--- config.mk ---
export PLATFORM = asap7
export DESIGN_NAME = secded_decoder_flat
export DESIGN_NICKNAME = d
export VERILOG_FILES = /design/src/rtl/secded_decoder.sv /design/src/rtl/secded_if.sv /design/src/flat_wrapper.sv
export SDC_FILE = /design/constraint.sdc
export NUM_CORES = 1
export LEC_CHECK = 0
export ABC_AREA = 1
export BUFFER_PORTS_ARGS = -buffer_cell BUFx2_ASAP7_75t_R
export CELL_PAD_IN_SITES_DETAIL_PLACEMENT = 0
export CELL_PAD_IN_SITES_GLOBAL_PLACEMENT = 2
export CORE_MARGIN = 1
export CORE_UTILIZATION = 42
export CORNER = BC
export CTS_BUF_LIST = BUFx16f_ASAP7_75t_R
export CTS_CLUSTER_DIAMETER = 20
export DETAILED_ROUTE_END_ITERATION = 8
export GPL_TIMING_DRIVEN = 0
export PLACE_DENSITY = 0.95
export SETUP_SLACK_MARGIN = 5.0
export SLEW_MARGIN = 25
export SYNTH_ARGS = -nofsm -noshare
export SYNTH_HDL_FRONTEND = slang
export SYNTH_SLANG_ARGS = --single-unit
--- constraint.sdc ---
# times in ps, capacitances in fF
create_clock -name clk -period 565 [get_ports clk]
set_input_delay 113 -clock clk [delete_from_list [all_inputs] [get_ports clk]]
set_output_delay 113 -clock clk [all_outputs]
set_load 1 [all_outputs]
--- src/rtl/secded_decoder.sv ---
// SECDED (72,64) check matrix plus a pipelined receive-side decoder with saturating error counters.
package SECDED_ECC_pkg;
  // Data columns: all weight-3 bytes in ascending order, then the first eight weight-5 bytes.
  // Odd-weight, distinct, and never weight 1, so every double error gives an even nonzero
  // syndrome that matches no column.
  function automatic logic [63:0][7:0] gen_cols();
    logic [63:0][7:0] c;
    logic [7:0]       b;
    int               n;
    c = '0;
    n = 0;
    for (int w = 3; w <= 5; w += 2) begin
      for (int v = 0; v < 256; v++) begin
        b = 8'(v);
        if ($countones(b) == w && n < 64) begin
          c[n[5:0]] = b;
          n++;
        end
      end
    end
    return c;
  endfunction

  localparam logic [63:0][7:0] H_COLS = gen_cols();

  // Check bits of a 64-bit data word.
  function automatic logic [7:0] mega_xor(input logic [63:0] d);
    logic [7:0] s;
    s = '0;
    for (int i = 0; i < 64; i++)
      if (d[i[5:0]]) s ^= H_COLS[i[5:0]];
    return s;
  endfunction

  typedef struct packed {
    logic [63:0] data;
    logic [7:0]  syn;
    logic        ce;
    logic        ue;
    logic [6:0]  pos;
  } dec_rsp_t;
endpackage

module secded_decoder
  import SECDED_ECC_pkg::*;
#(
  parameter int CNT_W    = 16,
  parameter bit PIPE_OUT = 1'b1
) (
  input  logic             clk,
  input  logic             rst,
  secded_if.slave          bus,
  input  logic             cnt_clr,
  output logic [CNT_W-1:0] ce_count,
  output logic [CNT_W-1:0] ue_count
);

  logic        s1_vld_q, s1_vld_d;
  logic [71:0] s1_code_q, s1_code_d;
  logic [7:0]  s1_syn_q, s1_syn_d;
  logic        s1_adv, out_adv, out_fire;
  dec_rsp_t    cls;

  assign s1_adv      = !s1_vld_q | out_adv;
  assign bus.in_ready = s1_adv;

  // Stage 1: capture the codeword and its syndrome on accept, hold otherwise.
  always_comb begin
    s1_vld_d  = s1_vld_q;
    s1_code_d = s1_code_q;
    s1_syn_d  = s1_syn_q;
    if (s1_adv) begin
      s1_vld_d = bus.in_valid;
      if (bus.in_valid) begin
        s1_code_d = bus.code_in;
        s1_syn_d  = mega_xor(bus.code_in[63:0]) ^ bus.code_in[71:64];
      end
    end
  end

  // Stage 1 registers.
  always_ff @(posedge clk) begin
    if (rst) begin
      s1_vld_q  <= 1'b0;
      s1_code_q <= '0;
      s1_syn_q  <= '0;
    end else begin
      s1_vld_q  <= s1_vld_d;
      s1_code_q <= s1_code_d;
      s1_syn_q  <= s1_syn_d;
    end
  end

  // Classify the stage-1 syndrome: clean, single (data or check column), or uncorrectable.
  always_comb begin
    cls.data = s1_code_q[63:0];
    cls.syn  = s1_syn_q;
    cls.ce   = 1'b0;
    cls.ue   = 1'b0;
    cls.pos  = '0;
    if (s1_syn_q != 8'h00) begin
      for (int k = 0; k < 64; k++) begin
        if (s1_syn_q == H_COLS[k[5:0]]) begin
          cls.ce   = 1'b1;
          cls.pos  = 7'(k);
          cls.data = s1_code_q[63:0] ^ (64'd1 << k);
        end
      end
      for (int j = 0; j < 8; j++) begin
        if (s1_syn_q == (8'd1 << j)) begin
          cls.ce  = 1'b1;
          cls.pos = 7'(64 + j);
        end
      end
      cls.ue = !cls.ce;
    end
  end

  if (PIPE_OUT) begin : g_reg
    logic     o_vld_q, o_vld_d;
    dec_rsp_t o_q, o_d;

    assign out_adv = !o_vld_q | bus.out_ready;

    // Output stage: take the classified word when empty or draining, hold while stalled.
    always_comb begin
      o_vld_d = o_vld_q;
      o_d     = o_q;
      if (out_adv) begin
        o_vld_d = s1_vld_q;
        if (s1_vld_q) o_d = cls;
      end
    end

    // Output stage registers.
    always_ff @(posedge clk) begin
      if (rst) begin
        o_vld_q <= 1'b0;
        o_q     <= '0;
      end else begin
        o_vld_q <= o_vld_d;
        o_q     <= o_d;
      end
    end

    assign bus.out_valid = o_vld_q;
    assign bus.data_out  = o_q.data;
    assign bus.syndrome  = o_q.syn;
    assign bus.err_ce    = o_q.ce;
    assign bus.err_ue    = o_q.ue;
    assign bus.err_pos   = o_q.pos;
  end else begin : g_comb
    // Stage 1 drives the outputs directly; it frees up when downstream takes the word.
    assign out_adv       = bus.out_ready;
    assign bus.out_valid = s1_vld_q;
    assign bus.data_out  = cls.data;
    assign bus.syndrome  = cls.syn;
    assign bus.err_ce    = cls.ce;
    assign bus.err_ue    = cls.ue;
    assign bus.err_pos   = cls.pos;
  end

  logic [CNT_W-1:0] ce_q, ce_d, ue_q, ue_d;

  assign out_fire = bus.out_valid & bus.out_ready;

  // Counters bump once per output transfer, saturate, and clear takes priority.
  always_comb begin
    ce_d = ce_q;
    ue_d = ue_q;
    if (cnt_clr) begin
      ce_d = '0;
      ue_d = '0;
    end else if (out_fire) begin
      if (bus.err_ce && ce_q != '1) ce_d = ce_q + 1'b1;
      if (bus.err_ue && ue_q != '1) ue_d = ue_q + 1'b1;
    end
  end

  // Counter registers.
  always_ff @(posedge clk) begin
    if (rst) begin
      ce_q <= '0;
      ue_q <= '0;
    end else begin
      ce_q <= ce_d;
      ue_q <= ue_d;
    end
  end

  assign ce_count = ce_q;
  assign ue_count = ue_q;

endmodule

--- src/rtl/secded_if.sv ---
// Handshake and result bus between a codeword source, the SECDED decoder and its consumer.
interface secded_if;
  logic        in_valid;
  logic        in_ready;
  logic [71:0] code_in;
  logic        out_valid;
  logic        out_ready;
  logic [63:0] data_out;
  logic [7:0]  syndrome;
  logic        err_ce;
  logic        err_ue;
  logic [6:0]  err_pos;

  // decoder side
  modport slave (
    input  in_valid, code_in, out_ready,
    output in_ready, out_valid, data_out, syndrome, err_ce, err_ue, err_pos
  );

  // source/sink side
  modport master (
    output in_valid, code_in, out_ready,
    input  in_ready, out_valid, data_out, syndrome, err_ce, err_ue, err_pos
  );
endinterface

--- src/flat_wrapper.sv ---
// flat-port wrapper written by rule: the top's interface ports become plain ports
module secded_decoder_flat import SECDED_ECC_pkg::*;
#(
  parameter int CNT_W    = 16,
  parameter bit PIPE_OUT = 1'b1
)
  (clk, rst, cnt_clr, ce_count, ue_count, bus_in_valid, bus_code_in, bus_out_ready, bus_in_ready, bus_out_valid, bus_data_out, bus_syndrome, bus_err_ce, bus_err_ue, bus_err_pos);
  secded_if bus_i ();
  input  logic clk;
  input  logic rst;
  input  logic cnt_clr;
  output logic [CNT_W-1:0] ce_count;
  output logic [CNT_W-1:0] ue_count;
  input wire logic [$bits(bus_i.in_valid)-1:0] bus_in_valid;
  input wire logic [$bits(bus_i.code_in)-1:0] bus_code_in;
  input wire logic [$bits(bus_i.out_ready)-1:0] bus_out_ready;
  output wire logic [$bits(bus_i.in_ready)-1:0] bus_in_ready;
  output wire logic [$bits(bus_i.out_valid)-1:0] bus_out_valid;
  output wire logic [$bits(bus_i.data_out)-1:0] bus_data_out;
  output wire logic [$bits(bus_i.syndrome)-1:0] bus_syndrome;
  output wire logic [$bits(bus_i.err_ce)-1:0] bus_err_ce;
  output wire logic [$bits(bus_i.err_ue)-1:0] bus_err_ue;
  output wire logic [$bits(bus_i.err_pos)-1:0] bus_err_pos;
  assign bus_i.in_valid = bus_in_valid;
  assign bus_i.code_in = bus_code_in;
  assign bus_i.out_ready = bus_out_ready;
  assign bus_in_ready = bus_i.in_ready;
  assign bus_out_valid = bus_i.out_valid;
  assign bus_data_out = bus_i.data_out;
  assign bus_syndrome = bus_i.syndrome;
  assign bus_err_ce = bus_i.err_ce;
  assign bus_err_ue = bus_i.err_ue;
  assign bus_err_pos = bus_i.err_pos;
  secded_decoder #(.CNT_W(CNT_W), .PIPE_OUT(PIPE_OUT)) u_core (.clk(clk), .rst(rst), .bus(bus_i), .cnt_clr(cnt_clr), .ce_count(ce_count), .ue_count(ue_count));
endmodule
--- asap7_excerpts/config.mk ---
# From asap7/config.mk (excerpt)
# The design's config.mk overrides what is set with ?=.
export DONT_USE_CELLS          = *x1p*_ASAP7* *xp*_ASAP7*
export DONT_USE_CELLS          += SDF* ICG*
export IO_PLACER_H             ?= M4
export IO_PLACER_V             ?= M5
export MIN_ROUTING_LAYER       ?= M2
export MIN_CLK_ROUTING_LAYER   ?= M4
export MAX_ROUTING_LAYER       ?= M7
--- asap7_excerpts/tech.lef ---
# From asap7/lef/asap7_tech_1x_201209.lef (excerpt)
LAYER M2
  TYPE ROUTING ;
  DIRECTION HORIZONTAL ;
  WIDTH 0.018 ;
  PITCH 0.045 0.036 ;
END M2
LAYER M3
  TYPE ROUTING ;
  DIRECTION VERTICAL ;
  PITCH 0.036 ;
  WIDTH 0.018 ;
END M3
LAYER M4
  TYPE ROUTING ;
  DIRECTION HORIZONTAL ;
  PITCH 0.048 ;
  WIDTH 0.024 ;
END M4
LAYER M5
  TYPE ROUTING ;
  DIRECTION VERTICAL ;
  PITCH 0.048 ;
  WIDTH 0.024 ;
END M5
LAYER M6
  TYPE ROUTING ;
  DIRECTION HORIZONTAL ;
  PITCH 0.064 ;
  WIDTH 0.032 ;
END M6
LAYER M7
  TYPE ROUTING ;
  DIRECTION VERTICAL ;
  PITCH 0.064 ;
  WIDTH 0.032 ;
  TYPE ROUTING ;
  DIRECTION VERTICAL ;
END M7
# From asap7/lef/asap7sc7p5t_28_R_1x_220121a.lef (excerpt)
SITE asap7sc7p5t
  CLASS CORE ;
  SIZE 0.054 BY 0.270 ;
END asap7sc7p5t
--- asap7_excerpts/setRC.tcl ---
# From asap7/setRC.tcl (excerpt)
# Resistance in kohm and capacitance in fF, per um of wire. Final timing uses extracted values instead.
set_layer_rc -layer M2 -resistance 4.62311E-02 -capacitance 1.84542E-01
set_layer_rc -layer M3 -resistance 3.63251E-02 -capacitance 1.53955E-01
set_layer_rc -layer M4 -resistance 2.03083E-02 -capacitance 1.89434E-01
set_layer_rc -layer M5 -resistance 1.93005E-02 -capacitance 1.71593E-01
set_layer_rc -layer M6 -resistance 1.18619E-02 -capacitance 1.76146E-01
set_layer_rc -layer M7 -resistance 1.25311E-02 -capacitance 1.47030E-01
set_wire_rc -signal -resistance 3.23151E-02 -capacitance 1.73323E-01
set_wire_rc -clock -resistance 5.13971E-02 -capacitance 1.44549E-01
--- asap7_excerpts/cells.lib ---
/* Parts of the Liberty data used for synthesis and timing (excerpt, values as in the source).
   Cells: for some kinds of gate, the type with the most instances after synthesis of the first run.
   It also covers part of the worst setup path after synthesis of the first run. Delay tables are
   given for some arcs of that path. Further tables are examples, with their first few index points
   only. All files have the units and conditions of the first. Everything else is left out. */
/* asap7/lib/NLDM/asap7sc7p5t_INVBUF_RVT_FF_nldm_220122.lib.gz */
library (asap7sc7p5t_INVBUF_RVT_FF_nldm_211120) {
  delay_model : table_lookup;
  capacitive_load_unit (1,ff);
  leakage_power_unit : "1pW";
  time_unit : "1ps";
  voltage_unit : "1V";
  nom_temperature : 0;
  nom_voltage : 0.77;
  operating_conditions (PVT_0P77V_0C) {
    process : 1;
    temperature : 0;
    voltage : 0.77;
  }
  lu_table_template (delay_template_7x7_x1) {
    variable_1 : input_net_transition;
    variable_2 : total_output_net_capacitance;
  }
  cell (BUFx2_ASAP7_75t_R) {
    area : 0.0729;
    pin (Y) {
      direction : output;
      function : "A";
      max_capacitance : 92.16;
      timing () {
        related_pin : "A";
        timing_sense : positive_unate;
        timing_type : combinational;
        cell_rise (delay_template_7x7_x1) {
          index_1 ("5, 10, 20, 40, 80, 160, 320");
          index_2 ("1.44, 2.88, 5.76, 11.52, 23.04, 46.08, 92.16");
          values ( \
            "12.833, 15.1458, 19.2469, 27.0069, 42.2618, 72.6543, 133.354", \
            "14.375, 16.6819, 20.7855, 28.5441, 43.7948, 74.1835, 134.892", \
            "17.1077, 19.4002, 23.4934, 31.2509, 46.5124, 76.8973, 137.61", \
            "20.8177, 23.184, 27.2907, 35.1222, 50.3904, 80.7705, 141.482", \
            "25.6039, 28.1015, 32.3042, 40.0777, 55.4388, 85.8452, 146.558", \
            "31.6728, 34.398, 38.8072, 46.5747, 61.8341, 92.0182, 152.527", \
            "38.4882, 41.6179, 46.4592, 54.3858, 69.8277, 100.137, 160.306" \
          );
        }
      }
    }
    pin (A) {
      direction : input;
      capacitance : 0.577042;
      rise_capacitance : 0.577042;
      fall_capacitance : 0.576706;
    }
  }
}
/* asap7/lib/NLDM/asap7sc7p5t_OA_RVT_FF_nldm_211120.lib.gz */
library (asap7sc7p5t_OA_RVT_FF_nldm_211120) {
  lu_table_template (delay_template_7x7_x1) {
    variable_1 : input_net_transition;
    variable_2 : total_output_net_capacitance;
  }
  cell (OA21x2_ASAP7_75t_R) {
    area : 0.10206;
    leakage_power () {
      value : 118.393;
    }
    pin (Y) {
      direction : output;
      function : "(A1 * B) + (A2 * B)";
      max_capacitance : 92.16;
      timing () {
        related_pin : "A1";
        timing_sense : positive_unate;
        timing_type : combinational;
        cell_rise (delay_template_7x7_x1) {
          index_1 ("5, 10, 20, 40, 80, 160, 320");
          index_2 ("1.44, 2.88, 5.76, 11.52, 23.04, 46.08, 92.16");
          values ( \
            "15.7801, 18.3333, 22.7067, 30.6648, 46.0091, 76.4574, 137.218", \
            "17.2546, 19.8084, 24.1784, 32.1385, 47.4927, 77.9388, 138.706", \
            "20.0816, 22.6091, 26.9702, 34.9336, 50.287, 80.7305, 141.501", \
            "24.225, 26.8158, 31.2289, 39.2793, 54.6635, 85.1009, 145.87", \
            "29.7245, 32.3504, 36.7253, 44.8101, 60.2376, 90.7811, 151.581", \
            "36.7667, 39.6099, 44.1351, 52.1451, 67.4722, 97.9856, 158.933", \
            "45.6464, 48.9037, 53.8097, 61.9531, 77.3175, 107.738, 168.625" \
          );
        }
      }
    }
    pin (A1) {
      direction : input;
      capacitance : 0.618357;
      rise_capacitance : 0.61012;
      fall_capacitance : 0.618357;
    }
    pin (A2) {
      direction : input;
      capacitance : 0.64849;
      rise_capacitance : 0.64849;
      fall_capacitance : 0.648421;
    }
    pin (B) {
      direction : input;
      capacitance : 0.636321;
      rise_capacitance : 0.636321;
      fall_capacitance : 0.629252;
    }
  }
}
/* asap7/lib/NLDM/asap7sc7p5t_SIMPLE_RVT_FF_nldm_211120.lib.gz */
library (asap7sc7p5t_SIMPLE_RVT_FF_nldm_250407) {
  lu_table_template (delay_template_7x7) {
    variable_1 : input_net_transition;
    variable_2 : total_output_net_capacitance;
  }
  cell (XOR2x2_ASAP7_75t_R) {
    area : 0.16038;
    cell_leakage_power : 157.72;
    leakage_power () {
      value : 157.72;
    }
    pin (Y) {
      direction : output;
      function : "(A * !B) + (!A * B)";
      max_capacitance : 92.16;
      timing () {
        related_pin : "B";
        timing_sense : non_unate;
        timing_type : combinational;
        cell_rise (delay_template_7x7) {
          index_1 ("5, 10, 20, 40, 80, 160, 320");
          index_2 ("1.44, 2.88, 5.76, 11.52, 23.04, 46.08, 92.16");
          values ( \
            "23.7563, 26.3745, 30.8549, 38.8895, 54.2573, 84.6917, 145.422", \
            "25.3921, 28.0178, 32.4869, 40.5247, 55.8974, 86.3347, 147.082", \
            "28.3523, 30.9757, 35.4471, 43.4804, 58.8523, 89.293, 150.045", \
            "32.7811, 35.3928, 39.8584, 47.8967, 63.2699, 93.7107, 154.458", \
            "39.2371, 41.8523, 46.3264, 54.3679, 69.7531, 100.177, 160.907", \
            "48.7828, 51.403, 55.8866, 63.9474, 79.327, 109.777, 170.522", \
            "63.5591, 66.2051, 70.6985, 78.7952, 94.2042, 124.651, 185.44" \
          );
        }
      }
    }
    pin (A) {
      direction : input;
      capacitance : 0.995826;
      rise_capacitance : 0.918719;
      fall_capacitance : 0.995826;
    }
    pin (B) {
      direction : input;
      capacitance : 1.08174;
      rise_capacitance : 1.08174;
      fall_capacitance : 1.0752;
    }
  }
}
/* asap7/lib/NLDM/asap7sc7p5t_SEQ_RVT_FF_nldm_220123.lib */
library (asap7sc7p5t_SEQ_RVT_FF_nldm_220123) {
  power_lut_template (passive_power_template_7x1) {
    variable_1 : input_transition_time;
  }
  cell (DFFHQNx1_ASAP7_75t_R) {
    area : 0.2916;
    leakage_power () {
      value : 150.698;
    }
    pin (QN) {
      direction : output;
      function : "IQN";
      max_capacitance : 46.08;
    }
    pin (CLK) {
      direction : input;
      capacitance : 0.52201;
      rise_capacitance : 0.517449;
      fall_capacitance : 0.52201;
      internal_power () {
        when : "(!D * !QN)";
        fall_power (passive_power_template_7x1) {
          index_1 ("5, 10, 20");
          values ( \
            "0.729938, 0.724046, 0.718802" \
          );
        }
      }
    }
    pin (D) {
      direction : input;
      capacitance : 0.62135;
      rise_capacitance : 0.62135;
      fall_capacitance : 0.619256;
    }
    ff (IQN,IQNN) {
      clocked_on : "CLK";
      next_state : "!D";
    }
  }
}
# Use of the excerpt's cells after synthesis of the first run
[synth_cell_usage] cell="XOR2x2" count=211 area_um2=33.840
[synth_cell_usage] cell="OA21x2" count=199 area_um2=20.310
[synth_cell_usage] cell="DFFHQNx1" count=187 area_um2=54.529
[synth_cell_usage] cell="BUFx2" count=48 area_um2=3.499
[synth_cell_usage] cell="types not in the excerpt (33)" count=735 area_um2=67.680
[synth_cell_usage] cell="total" count=1380 area_um2=179.859

# Slew, load and delay along the worst setup path after synthesis of the first run
# Ideal clock, no wire load.
[synth_path_start] path_kind="in2reg" input_arrival_ps=113.0
[synth_arcs] cell="BUFx2" pins="A -> Y" edges="rise -> rise" input_transition_ps=0.0 fanout=6 output_load_fF=6.33 arc_delay_ps=18.5 out_arrival_ps=131.5
[synth_arcs] cell="XOR2x2" pins="A -> Y" edges="rise -> rise" input_transition_ps=21.6 fanout=1 output_load_fF=1.08 arc_delay_ps=27.2 out_arrival_ps=158.7
[synth_arcs] cell="XOR2x2" pins="B -> Y" edges="rise -> rise" input_transition_ps=8.0 fanout=1 output_load_fF=0.92 arc_delay_ps=23.8 out_arrival_ps=182.5
[synth_arcs] cell="XOR2x2" pins="A -> Y" edges="rise -> rise" input_transition_ps=7.5 fanout=1 output_load_fF=1.08 arc_delay_ps=23.6 out_arrival_ps=206.1
[synth_arcs] cell="XOR2x2" pins="B -> Y" edges="rise -> rise" input_transition_ps=8.0 fanout=1 output_load_fF=1.08 arc_delay_ps=24.1 out_arrival_ps=230.1
[synth_arcs] cell="XOR2x2" pins="B -> Y" edges="rise -> rise" input_transition_ps=8.0 fanout=1 output_load_fF=0.61 arc_delay_ps=23.2 out_arrival_ps=253.4
[synth_arcs] cell="OA21x2" pins="A1 -> Y" edges="rise -> rise" input_transition_ps=6.6 fanout=1 output_load_fF=0.62 arc_delay_ps=14.8 out_arrival_ps=268.2
[synth_capture] t_arrival_ps=268.2 required_time_ps=549.9 slack_ps=281.8

==> impl_metrics.tcl, run 1 <==
set metrics [dict create \
    status "complete, no violations" \
    yosysSeqAreaShare_pct 30.3 \
    io_buffers 190 \
    core_area_um2 423 \
    period_needed_ps 294 \
    io_pins 192 \
    drv_cap 0 \
    reg2reg_slack_ps 317 \
    multi_input_area_um2 112 \
    critical_path_class "input pin to output port" \
    skew_ps 9.02 \
    reg2reg_depth 10 \
    worstSetupStartpoint "bus_out_ready" \
    yosys_register_bits 187 \
    cp.depth 5 \
    cts_setup_buffers 0 \
    start_util_pct 42.5 \
    clockBufferDepth 2 \
    synthTopCellsByCount "XOR2x2, OA21x2, DFFHQNx1" \
    h-tree-depth 4 \
    crit_fanout 3 \
    num_rows 76 \
    die-area_um2 515 \
    path_clk_slew_ps 12 \
    slew-limit-headroom_pct 81.6 \
    worstSetupStartpointType "input pin" \
    ant_nets 0 \
    grt_max_degree 19 \
    slowest_stage "AND2x2" \
    ctsHoldBuffers 0 \
    vias_per_cell 6.96 \
    grt_pass1_wl_mm 6.43 \
    syn-instance-count 1380 \
    critPathBufInv 3 \
    synth_area_leaders "DFFHQNx1, XOR2x2, OA21x2" \
    diodes 0 \
    die_height_um 22.7 \
    seqCellArea_um2 54.5 \
    synthArstFlopShare_pct 0 \
    synthDistinctLibCells 37 \
    final-hold-violation-count 0 \
    slew_violations 0 \
    route.detailed.drc 0 \
    leakagePower_nw 144 \
    grt.overflow.total 0 \
    routedLengthm2_mm 1.73 \
    drt_first_iter_violations 240 \
    synth.avg_cell_area_um2 0.130 \
    cts_buffers 17 \
    route.vias.total 12200 \
    min-delay-path-class "flip-flop to flip-flop" \
    cts_sinks 187 \
    cts_resized 0 \
    drt-pass1-iter-count 4 \
    layout-drive-gt1-share_pct 52.8 \
    cp_data_required_time_ps 452 \
    crit_top_cell "BUFx2" \
    setup_violations 0 \
    peakVddDrop_uv 3500 \
    yosysMostFrequentCell "XOR2x2" \
    critical-path-top-delay-family "buffers and inverters" \
    first_global_vias 11200 \
    design_area_um2 206 \
    die_x_um 22.7 \
    min_period_over_period_pct 52.0 \
    yosysTopAreaCell "DFFHQNx1" \
    syn_to_final_growth_pct 14.8 \
    cp.arrival_ps 181 \
    clk_latency_ps 53 \
    power_density_mw_per_mm2 8660 \
    r2r-end "u_core.bus.err_ue$_SDFFE_PP0P_" \
    clockRootBuffer "BUFx16f" \
    rsz0062_at_grt "no" \
    clock.fmax_mhz 3410 \
    syn_area_um2 180 \
    hpwl_mm 3.67 \
    endpoint_kind "output port" \
    wl_mm 4.35 \
    syn_nets 1457 \
    wl_per_cell_um 2.48 \
    fillers 2182 \
    r2r_start "u_core.s1_syn_q[4]$_SDFFE_PP0P_" \
    final_nets 1666 \
    m4_length_um 367 \
    crit_chain "BUFx2 > NOR2x1 > AND2x2 > INVx1 > BUFx2" \
    dr_wl_m3_mm 2.12 \
    gp_congestion 0.608 \
    netlist.area_leader.share_pct 30.3 \
    cts_tree "built" \
    track_usage_pct 10.4 \
    yosysWarnings 1 \
    place_area_um2 198 \
    tightest_slew_ps 58.8 \
    synth_ff_type "DFFHQNx1" \
    setup_tns_ps 0 \
    cp-endpoint "bus_in_ready" \
    critPathMaxStageDelay_ps 20 \
]
[stage by stage]
stage                     total power [mW]  std cells  util, %  hold slack [ps]  setup WS (ps)
after floorplan                       1.14       1380        -             37.4            282
after detailed placement              1.25       1722     46.8             38.5            261
final                                 1.79       1754     48.8             38.4            271
after global placement                1.24       1722     46.8             38.2            260
after CTS                             1.79       1754     48.8             38.7            271
after global routing                  1.84       1754     48.8             39.2            267
[sequential cells by signal, indices dropped and copies added, names as in the netlist]
name / cells
u_core.bus.syndrome: 8
u_core.s1_syn_q: 8
u_core.bus.out_valid: 1
u_core.s1_vld_q: 1
u_core.bus.err_ce: 1
u_core.s1_code_q: 64
u_core.bus.data_out: 64
u_core.bus.err_pos: 7
u_core.ce_count: 16
u_core.bus.err_ue: 1
u_core.ue_count: 16
[where the power goes]
part           internal [mW]  leakage, nW  switching, mW
clock network          0.312         7.11          0.244
logic                  0.330          106          0.328
registers              0.549         30.3         0.0259
[logic make-up after synthesis]
family | synth area share (%)
compound gates | 21.4
xor+xnor | 22.8
buf+inv | 7.49
flops | 30.3
simple gates | 17.9
[worst min path at each step]
stage / end / startpoint / depth (start not counted) / slack [ps]
after floorplan: u_core.s1_code_q[24]$_SDFFE_PP0P_ / u_core.s1_code_q[24]$_SDFFE_PP0P_ / 1 / 37
after global placement: u_core.ce_count[11]$_SDFFE_PP0P_ / u_core.ce_count[11]$_SDFFE_PP0P_ / 1 / 38
after detailed placement: u_core.ce_count[11]$_SDFFE_PP0P_ / u_core.ce_count[11]$_SDFFE_PP0P_ / 1 / 38
after CTS: u_core.ce_count[11]$_SDFFE_PP0P_ / u_core.ce_count[11]$_SDFFE_PP0P_ / 1 / 39
after global routing: u_core.ce_count[11]$_SDFFE_PP0P_ / u_core.ce_count[11]$_SDFFE_PP0P_ / 1 / 39
final: u_core.ce_count[11]$_SDFFE_PP0P_ / u_core.ce_count[11]$_SDFFE_PP0P_ / 1 / 38
[cells in the final DEF (no fill, tap or decap), types with 31 or more instances in the layout]
cell,synthesis,routed
BUFx2,48,238
XOR2x2,211,211
OA21x2,199,199
DFFHQNx1,187,187
INVx1,169,169
NAND2x1,129,129
NOR2x1,97,97
AOI21x1,65,65
XNOR2x2,43,43
OA211x2,31,31
[worst reg2reg max path, stage delays in order (launching register included)]
cell and delay, ps:
DFFHQNx1 54, INVx3 19, NOR2x1 22, NAND2x2 31
NOR2x1 29, AO21x1 24, NOR2x1 16, NAND2x1 11
NOR3x1 15, NAND3x1 11, AOI21x1 9
[metal layers]
| layer | part of all wire, % | GRT usage [%] |
|---|---|---|
| M4 | 8.4 | 3.37 |
| M2 | 40 | 23.5 |
| M3 | 49 | 21.1 |
| M6 | 0.092 | 0.0969 |
| M7 | 0.14 | 0.132 |
| M5 | 2.8 | 2.61 |
[cell type report]
class,instances,share of cell area (%)
Buffer,59,2.43
Clock buffer,18,2.80
Clock inverter,14,1.23
Inverter,185,4.10
Multi-Input combinational cell,949,54.2
Sequential cell,187,26.4
Tap cell,152,2.15
Timing Repair Buffer,190,6.71
No activity file was read; power rests on OpenSTA's default activity.
==> run 2, diff against run 1 <==
Settings changed: CORE_UTILIZATION 42 to 35, PLACE_DENSITY 0.95 to 0.88.
Clock period 565 ps to 260 ps, I/O delays scaled along.
==> run 2 against run 1 <==
  * Sequential power rose by 120%
  * Non-clock buffer count is 5 higher
  * Sequential share of layout area fell by 0.13 points
  * Clock skew down 0.084 ps
  * Final cell count rose by 1.1%
  * Total power rose by 120%
  * Clock-buffer cell count is the same
  * Final area grew 0.60%
  * Global-route usage decreased by 1.5 points
  * Critical path depth rose by 4
  * First-iteration DRC count down 29%
  * Critical path type is now flip-flop to flip-flop
==> impl_metrics.tcl, run 2 (same netlist as run 1, synthesis figures left out) <==
set metrics [dict create \
    tightest_slew_ps 63.6 \
    clk_latency_ps 53 \
    cts_sinks 187 \
    period_needed_ps 248 \
    syn_to_final_growth_pct 15.5 \
    cts_buffers 17 \
    final-hold-violation-count 0 \
    slew-limit-headroom_pct 80.1 \
    final_nets 1671 \
    cp_data_required_time_ps 295 \
    worstSetupStartpointType "flip-flop" \
    reg2reg_depth 9 \
    ant_nets 0 \
    reg2reg_slack_ps 12 \
    r2r_start "u_core.s1_syn_q[6]$_SDFFE_PP0P_" \
    track_usage_pct 8.94 \
    die_x_um 24.7 \
    route.vias.total 12100 \
    drt-pass1-iter-count 4 \
    rsz0062_at_grt "no" \
    clockBufferDepth 2 \
    skew_ps 8.94 \
    cts_tree "built" \
    io_buffers 190 \
    cp.arrival_ps 283 \
    wl_per_cell_um 2.53 \
    setup_tns_ps 0 \
    min_to "u_core.s1_code_q[36]$_SDFFE_PP0P_" \
    diodes 0 \
    drv_cap 0 \
    slew_violations 0 \
    peakVddDrop_uv 6020 \
    gp_congestion 0.601 \
    first_global_vias 11100 \
    num_rows 83 \
    core_area_um2 507 \
    layout_commonest_cell "BUFx2" \
    drt_first_iter_violations 171 \
    h-tree-depth 4 \
    total_power_mw 3.92 \
    start_util_pct 35.5 \
    status "complete, no violations" \
    final_cell_mix "BUFx2, XOR2x2, OA21x2" \
    dp.cells 1736 \
    wl_mm 4.48 \
    die_height_um 24.7 \
    io_pins 192 \
    grt.overflow.total 0 \
    endpoint_kind "flip-flop" \
    vias_per_cell 6.83 \
    clockRootBuffer "BUFx16f" \
    hpwl_mm 3.80 \
    leakagePower_nw 145 \
    min_period_over_period_pct 95.2 \
    critical_path_class "flip-flop to flip-flop" \
    power_density_mw_per_mm2 18900 \
    setup_violations 0 \
    min-delay-start "bus_code_in[36]" \
    grt_max_degree 20 \
    crit_fanout 7 \
    r2r-end "u_core.bus.err_ue$_SDFFE_PP0P_" \
    route.detailed.drc 0 \
    grt_pass1_wl_mm 6.56 \
    die-area_um2 609 \
    fin_cells 1773 \
    hold_path_depth 3 \
    min-delay-path-class "input pin to flip-flop" \
    clock.fmax_mhz 4040 \
    layout-drive-gt1-share_pct 53.2 \
    path_clk_slew_ps 13 \
]
run 2: cell types whose count changed in the layout (fill, tap and decap cells not counted), sizes merged:
cell	delta
BUF	+5
CKINVDC	+1
INV	-1
run 2: final cells by class:
| type | count | area (um2) |
|---|---|---|
| buffer | 59 | 5.02 |
| clock buffer | 18 | 5.77 |
| clock inverter | 14 | 2.87 |
| fill | 2507 | 299 |
| inverter | 185 | 8.46 |
| multi-input combinational | 949 | 112 |
| sequential | 187 | 54.6 |
| tap | 166 | 4.84 |
| timing repair buffer | 195 | 14.3 |
run 2: power breakdown:
group          leakage, nW  switching, mW  internal, mW
Clock                 7.31          0.544         0.686
Sequential            30.4         0.0560          1.19
Combinational          107          0.714         0.727
run 2: how the worst max path moves through the flow:
stage                                     from                                 to  slack, ps  cells past startpoint
2_1_floorplan                  bus_code_in[61]    u_core.s1_syn_q[5]$_SDFFE_PP0P_         38                      7
3_3_place_gp   u_core.s1_syn_q[6]$_SDFFE_PP0P_     u_core.bus.err_ue$_SDFFE_PP0P_         13                      9
3_5_place_dp                     bus_out_ready  u_core.s1_code_q[45]$_SDFFE_PP0P_         13                      9
4_1_cts        u_core.s1_syn_q[7]$_SDFFE_PP0P_     u_core.bus.err_ue$_SDFFE_PP0P_         14                     12
5_1_grt        u_core.s1_syn_q[6]$_SDFFE_PP0P_     u_core.bus.err_ue$_SDFFE_PP0P_          6                      9
6_report       u_core.s1_syn_q[6]$_SDFFE_PP0P_     u_core.bus.err_ue$_SDFFE_PP0P_         12                      9
run 2: layer usage:
metal	GRT usage, %	wire (um)
M7	0	0
M6	0	0
M5	1.72	90
M4	2.86	345
M3	18.3	2190
M2	20.5	1860
run 2: critical path, cell delays in order, from the launching register on:
cell      delay (ps)
DFFHQNx2          53
INVx2             20
NOR2x1            23
NAND2x2           30
NOR2x1            27
NOR2x1            20
NAND3x1           16
NOR3x1            18
NAND3x1           10
AOI21x1            9
run 2: stage by stage:
step | setup slack (ps) | area [um2] | hold slack, ps | utilization, %
after floorplan | 37.8 | 180 | 37.4 | -
after global placement | 13.2 | 199 | 38.5 | 39.2
after detailed placement | 13.0 | 199 | 38.5 | 39.2
after CTS | 13.5 | 207 | 16.0 | 40.9
after global routing | 6.41 | 208 | 16.3 | 41.0
final | 12.4 | 208 | 17.0 | 41.0
run 2: timing repair:
action                                  CTS  global route
hold endpoints to repair                  0             0
endpoints found under the setup margin    0             2
resized for setup                         0             4
hold buffers                              0             0
setup buffers                             0             5
==> run 3, diff against run 2 <==
Settings changed: ABC_AREA 1 to unset, CORE_UTILIZATION 35 to 34, GPL_TIMING_DRIVEN 0 to unset, PLACE_DENSITY 0.88 to 0.87.
==> run 3 against run 2 <==
  * Combinational power grew 10%
  * Final cell count down 8.5%
  * Critical path depth unchanged
  * Worst hold slack better by 1.8 ps
  * Critical endpoint unchanged
  * Largest power group unchanged
  * Area after synthesis fell by 9.9%
  * Die area shrank 6.6%
  * Fmax decreased by 2.7%
  * Routed wire length decreased by 5.8%
  * Global-route usage decreased by 0.092 points
  * Sequential cell count unchanged
  * Register-to-register slack got worse by 7 ps
==> impl_metrics.tcl, run 3 <==
set metrics [dict create \
    vias_per_cell 7.25 \
    hpwl_mm 3.41 \
    cp_data_required_time_ps 299 \
    endpoint_kind "flip-flop" \
    period_needed_ps 254 \
    hold_path_depth 2 \
    reg2reg_depth 9 \
    total_power_mw 4.17 \
    final_cell_mix "BUFx2, DFFHQNx1, XNOR2x2" \
    drv_cap 0 \
    worstSetupStartpointType "flip-flop" \
    setup_tns_ps 0 \
    power_density_mw_per_mm2 21400 \
    synthDistinctLibCells 44 \
    num_rows 80 \
    hold_slack_ps 18.7 \
    cts_buffers 17 \
    layout_commonest_cell "BUFx2" \
    h-tree-depth 4 \
    ant_nets 0 \
    syn_to_final_growth_pct 19.9 \
    sw_frac_of_total_pct 31.4 \
    yosys_register_bits 187 \
    drt-pass1-iter-count 4 \
    combinationalPowerShare_pct 38.2 \
    io_buffers 191 \
    clockBufferDepth 2 \
    final-hold-violation-count 0 \
    route.vias.total 11800 \
    wl_mm 4.22 \
    yosysTopAreaCell "DFFHQNx1" \
    peakVddDrop_uv 10900 \
    ctsHoldBuffers 0 \
    drt_first_iter_violations 291 \
    cts_sinks 187 \
    syn_nets 1288 \
    die_height_um 23.8 \
    crit_fanout 7 \
    leakagePower_nw 141 \
    slew_violations 0 \
    setup_ws_ps 5.55 \
    wl_per_cell_um 2.60 \
    clock.fmax_mhz 3930 \
    layout-drive-gt1-share_pct 54.5 \
    skew_ps 13.4 \
    power_switching_mw 1.31 \
    grt.overflow.total 0 \
    rsz0062_at_grt "yes" \
    die_x_um 23.8 \
    track_usage_pct 8.84 \
    fillers 2265 \
    synthTopCellsByCount "DFFHQNx1, XNOR2x2, NAND2x1" \
    slew-limit-headroom_pct 73.7 \
    route.detailed.drc 0 \
    start_util_pct 34.5 \
    seq_power_share_pct 30.7 \
    cts_tree "built" \
    p_int_mw 2.86 \
    status "complete, no violations" \
    cp.arrival_ps 293 \
    tightest_slew_ps 84.1 \
    path_clk_slew_ps 14 \
    syn_area_um2 162 \
    gp_congestion 0.613 \
    clockRootBuffer "BUFx16f" \
    design_area_um2 194 \
    synthArstFlopShare_pct 0 \
    synth_ff_type "DFFHQNx1" \
    first_global_vias 10400 \
    grt_max_degree 48 \
    clkPwrFrac_pct 31.1 \
    yosysWarnings 1 \
    core_area_um2 470 \
    synth_area_leaders "DFFHQNx1, XNOR2x2, OA211x2" \
    place_area_um2 182 \
    netlist.area_leader.share_pct 33.6 \
    io_pins 192 \
    min_period_over_period_pct 97.9 \
    min-delay-path-class "input pin to flip-flop" \
    critical_path_class "flip-flop to flip-flop" \
    yosysSeqAreaShare_pct 33.6 \
    setup_violations 0 \
    synth.avg_cell_area_um2 0.134 \
    die-area_um2 568 \
    final_nets 1526 \
    place_ws_ps 4.21 \
    diodes 0 \
    grt_pass1_wl_mm 6.06 \
    yosysMostFrequentCell "DFFHQNx1" \
    syn-instance-count 1211 \
    clk_latency_ps 57 \
]
==> run 3: cell type report <==
type	instances	area, um2	area share, %
Timing Repair Buffer	299	24.7	12.7
Clock buffer	20	6.42	3.30
Tap cell	160	4.67	2.40
Multi-Input combinational cell	807	95.0	48.9
Clock inverter	12	2.73	1.40
Sequential cell	187	54.6	28.1
Inverter	137	6.28	3.23
==> run 3: timing repair <==
item,in CTS,in global routing
pin swaps,2,14
gates cloned,1,2
gates resized for setup,7,14
setup endpoints to repair,4,7
setup buffers,3,20
==> run 3: critical path: stages (launching register included) <==
cell	delay [ps]
DFFHQNx1	48
BUFx2	26
BUFx3	16
NOR2x1	10
AND4x1	17
OR5x1	34
INVx1	7
AND4x1	29
AND4x1	27
AO32x2	21
==> run 3: power groups by stage <==
stage / Sequential (mW) / Clock (mW) / Combinational (mW)
after floorplan: 1.30 / 0 / 1.23
after CTS: 1.28 / 1.31 / 1.50
after detailed placement: 1.31 / 0 / 1.48
after global routing: 1.28 / 1.35 / 1.63
final: 1.28 / 1.30 / 1.59
after global placement: 1.31 / 0 / 1.48
==> run 3: metrics by stage <==
stage,util [%],cells
3_3_place_gp,38.8,1564
6_report,41.3,1622
3_5_place_dp,38.8,1564
4_1_cts,40.8,1600
2_1_floorplan,-,1211
5_1_grt,41.3,1622
==> run 3: path summary, 6_finish.rpt <==
path                                                  startpoint                                end  slack (ps)
worst min register to register  u_core.ce_count[15]$_SDFFE_PP0P_   u_core.ce_count[15]$_SDFFE_PP0P_          38
worst max-delay path             u_core.s1_syn_q[5]$_SDFFE_PP0P_     u_core.bus.err_ue$_SDFFE_PP0P_           6
worst max register to register   u_core.s1_syn_q[5]$_SDFFE_PP0P_     u_core.bus.err_ue$_SDFFE_PP0P_           6
worst min-delay path                             bus_code_in[63]  u_core.s1_code_q[63]$_SDFFE_PP0P_          19
==> run 3: cells by family after synthesis <==
family	Yosys count	synth area share (%)
and+or+nand+nor	373	21.3
AOI/OAI and AO/OA	217	15.6
xor gates and xnor gates	217	21.5
buffers and inverters	217	8.02
DFF	187	33.6
==> run 3: layer usage <==
layer	part of all wire (%)	vias to the layer above	wire [um]	track usage [%]
M7	0	-	0	0
M6	0	0	0	0
M5	2.9	0	124	1.98
M4	9.2	127	388	3.33
M3	47	691	1970	17.0
M2	41	6427	1740	21.0
M1	-	4508	-	-
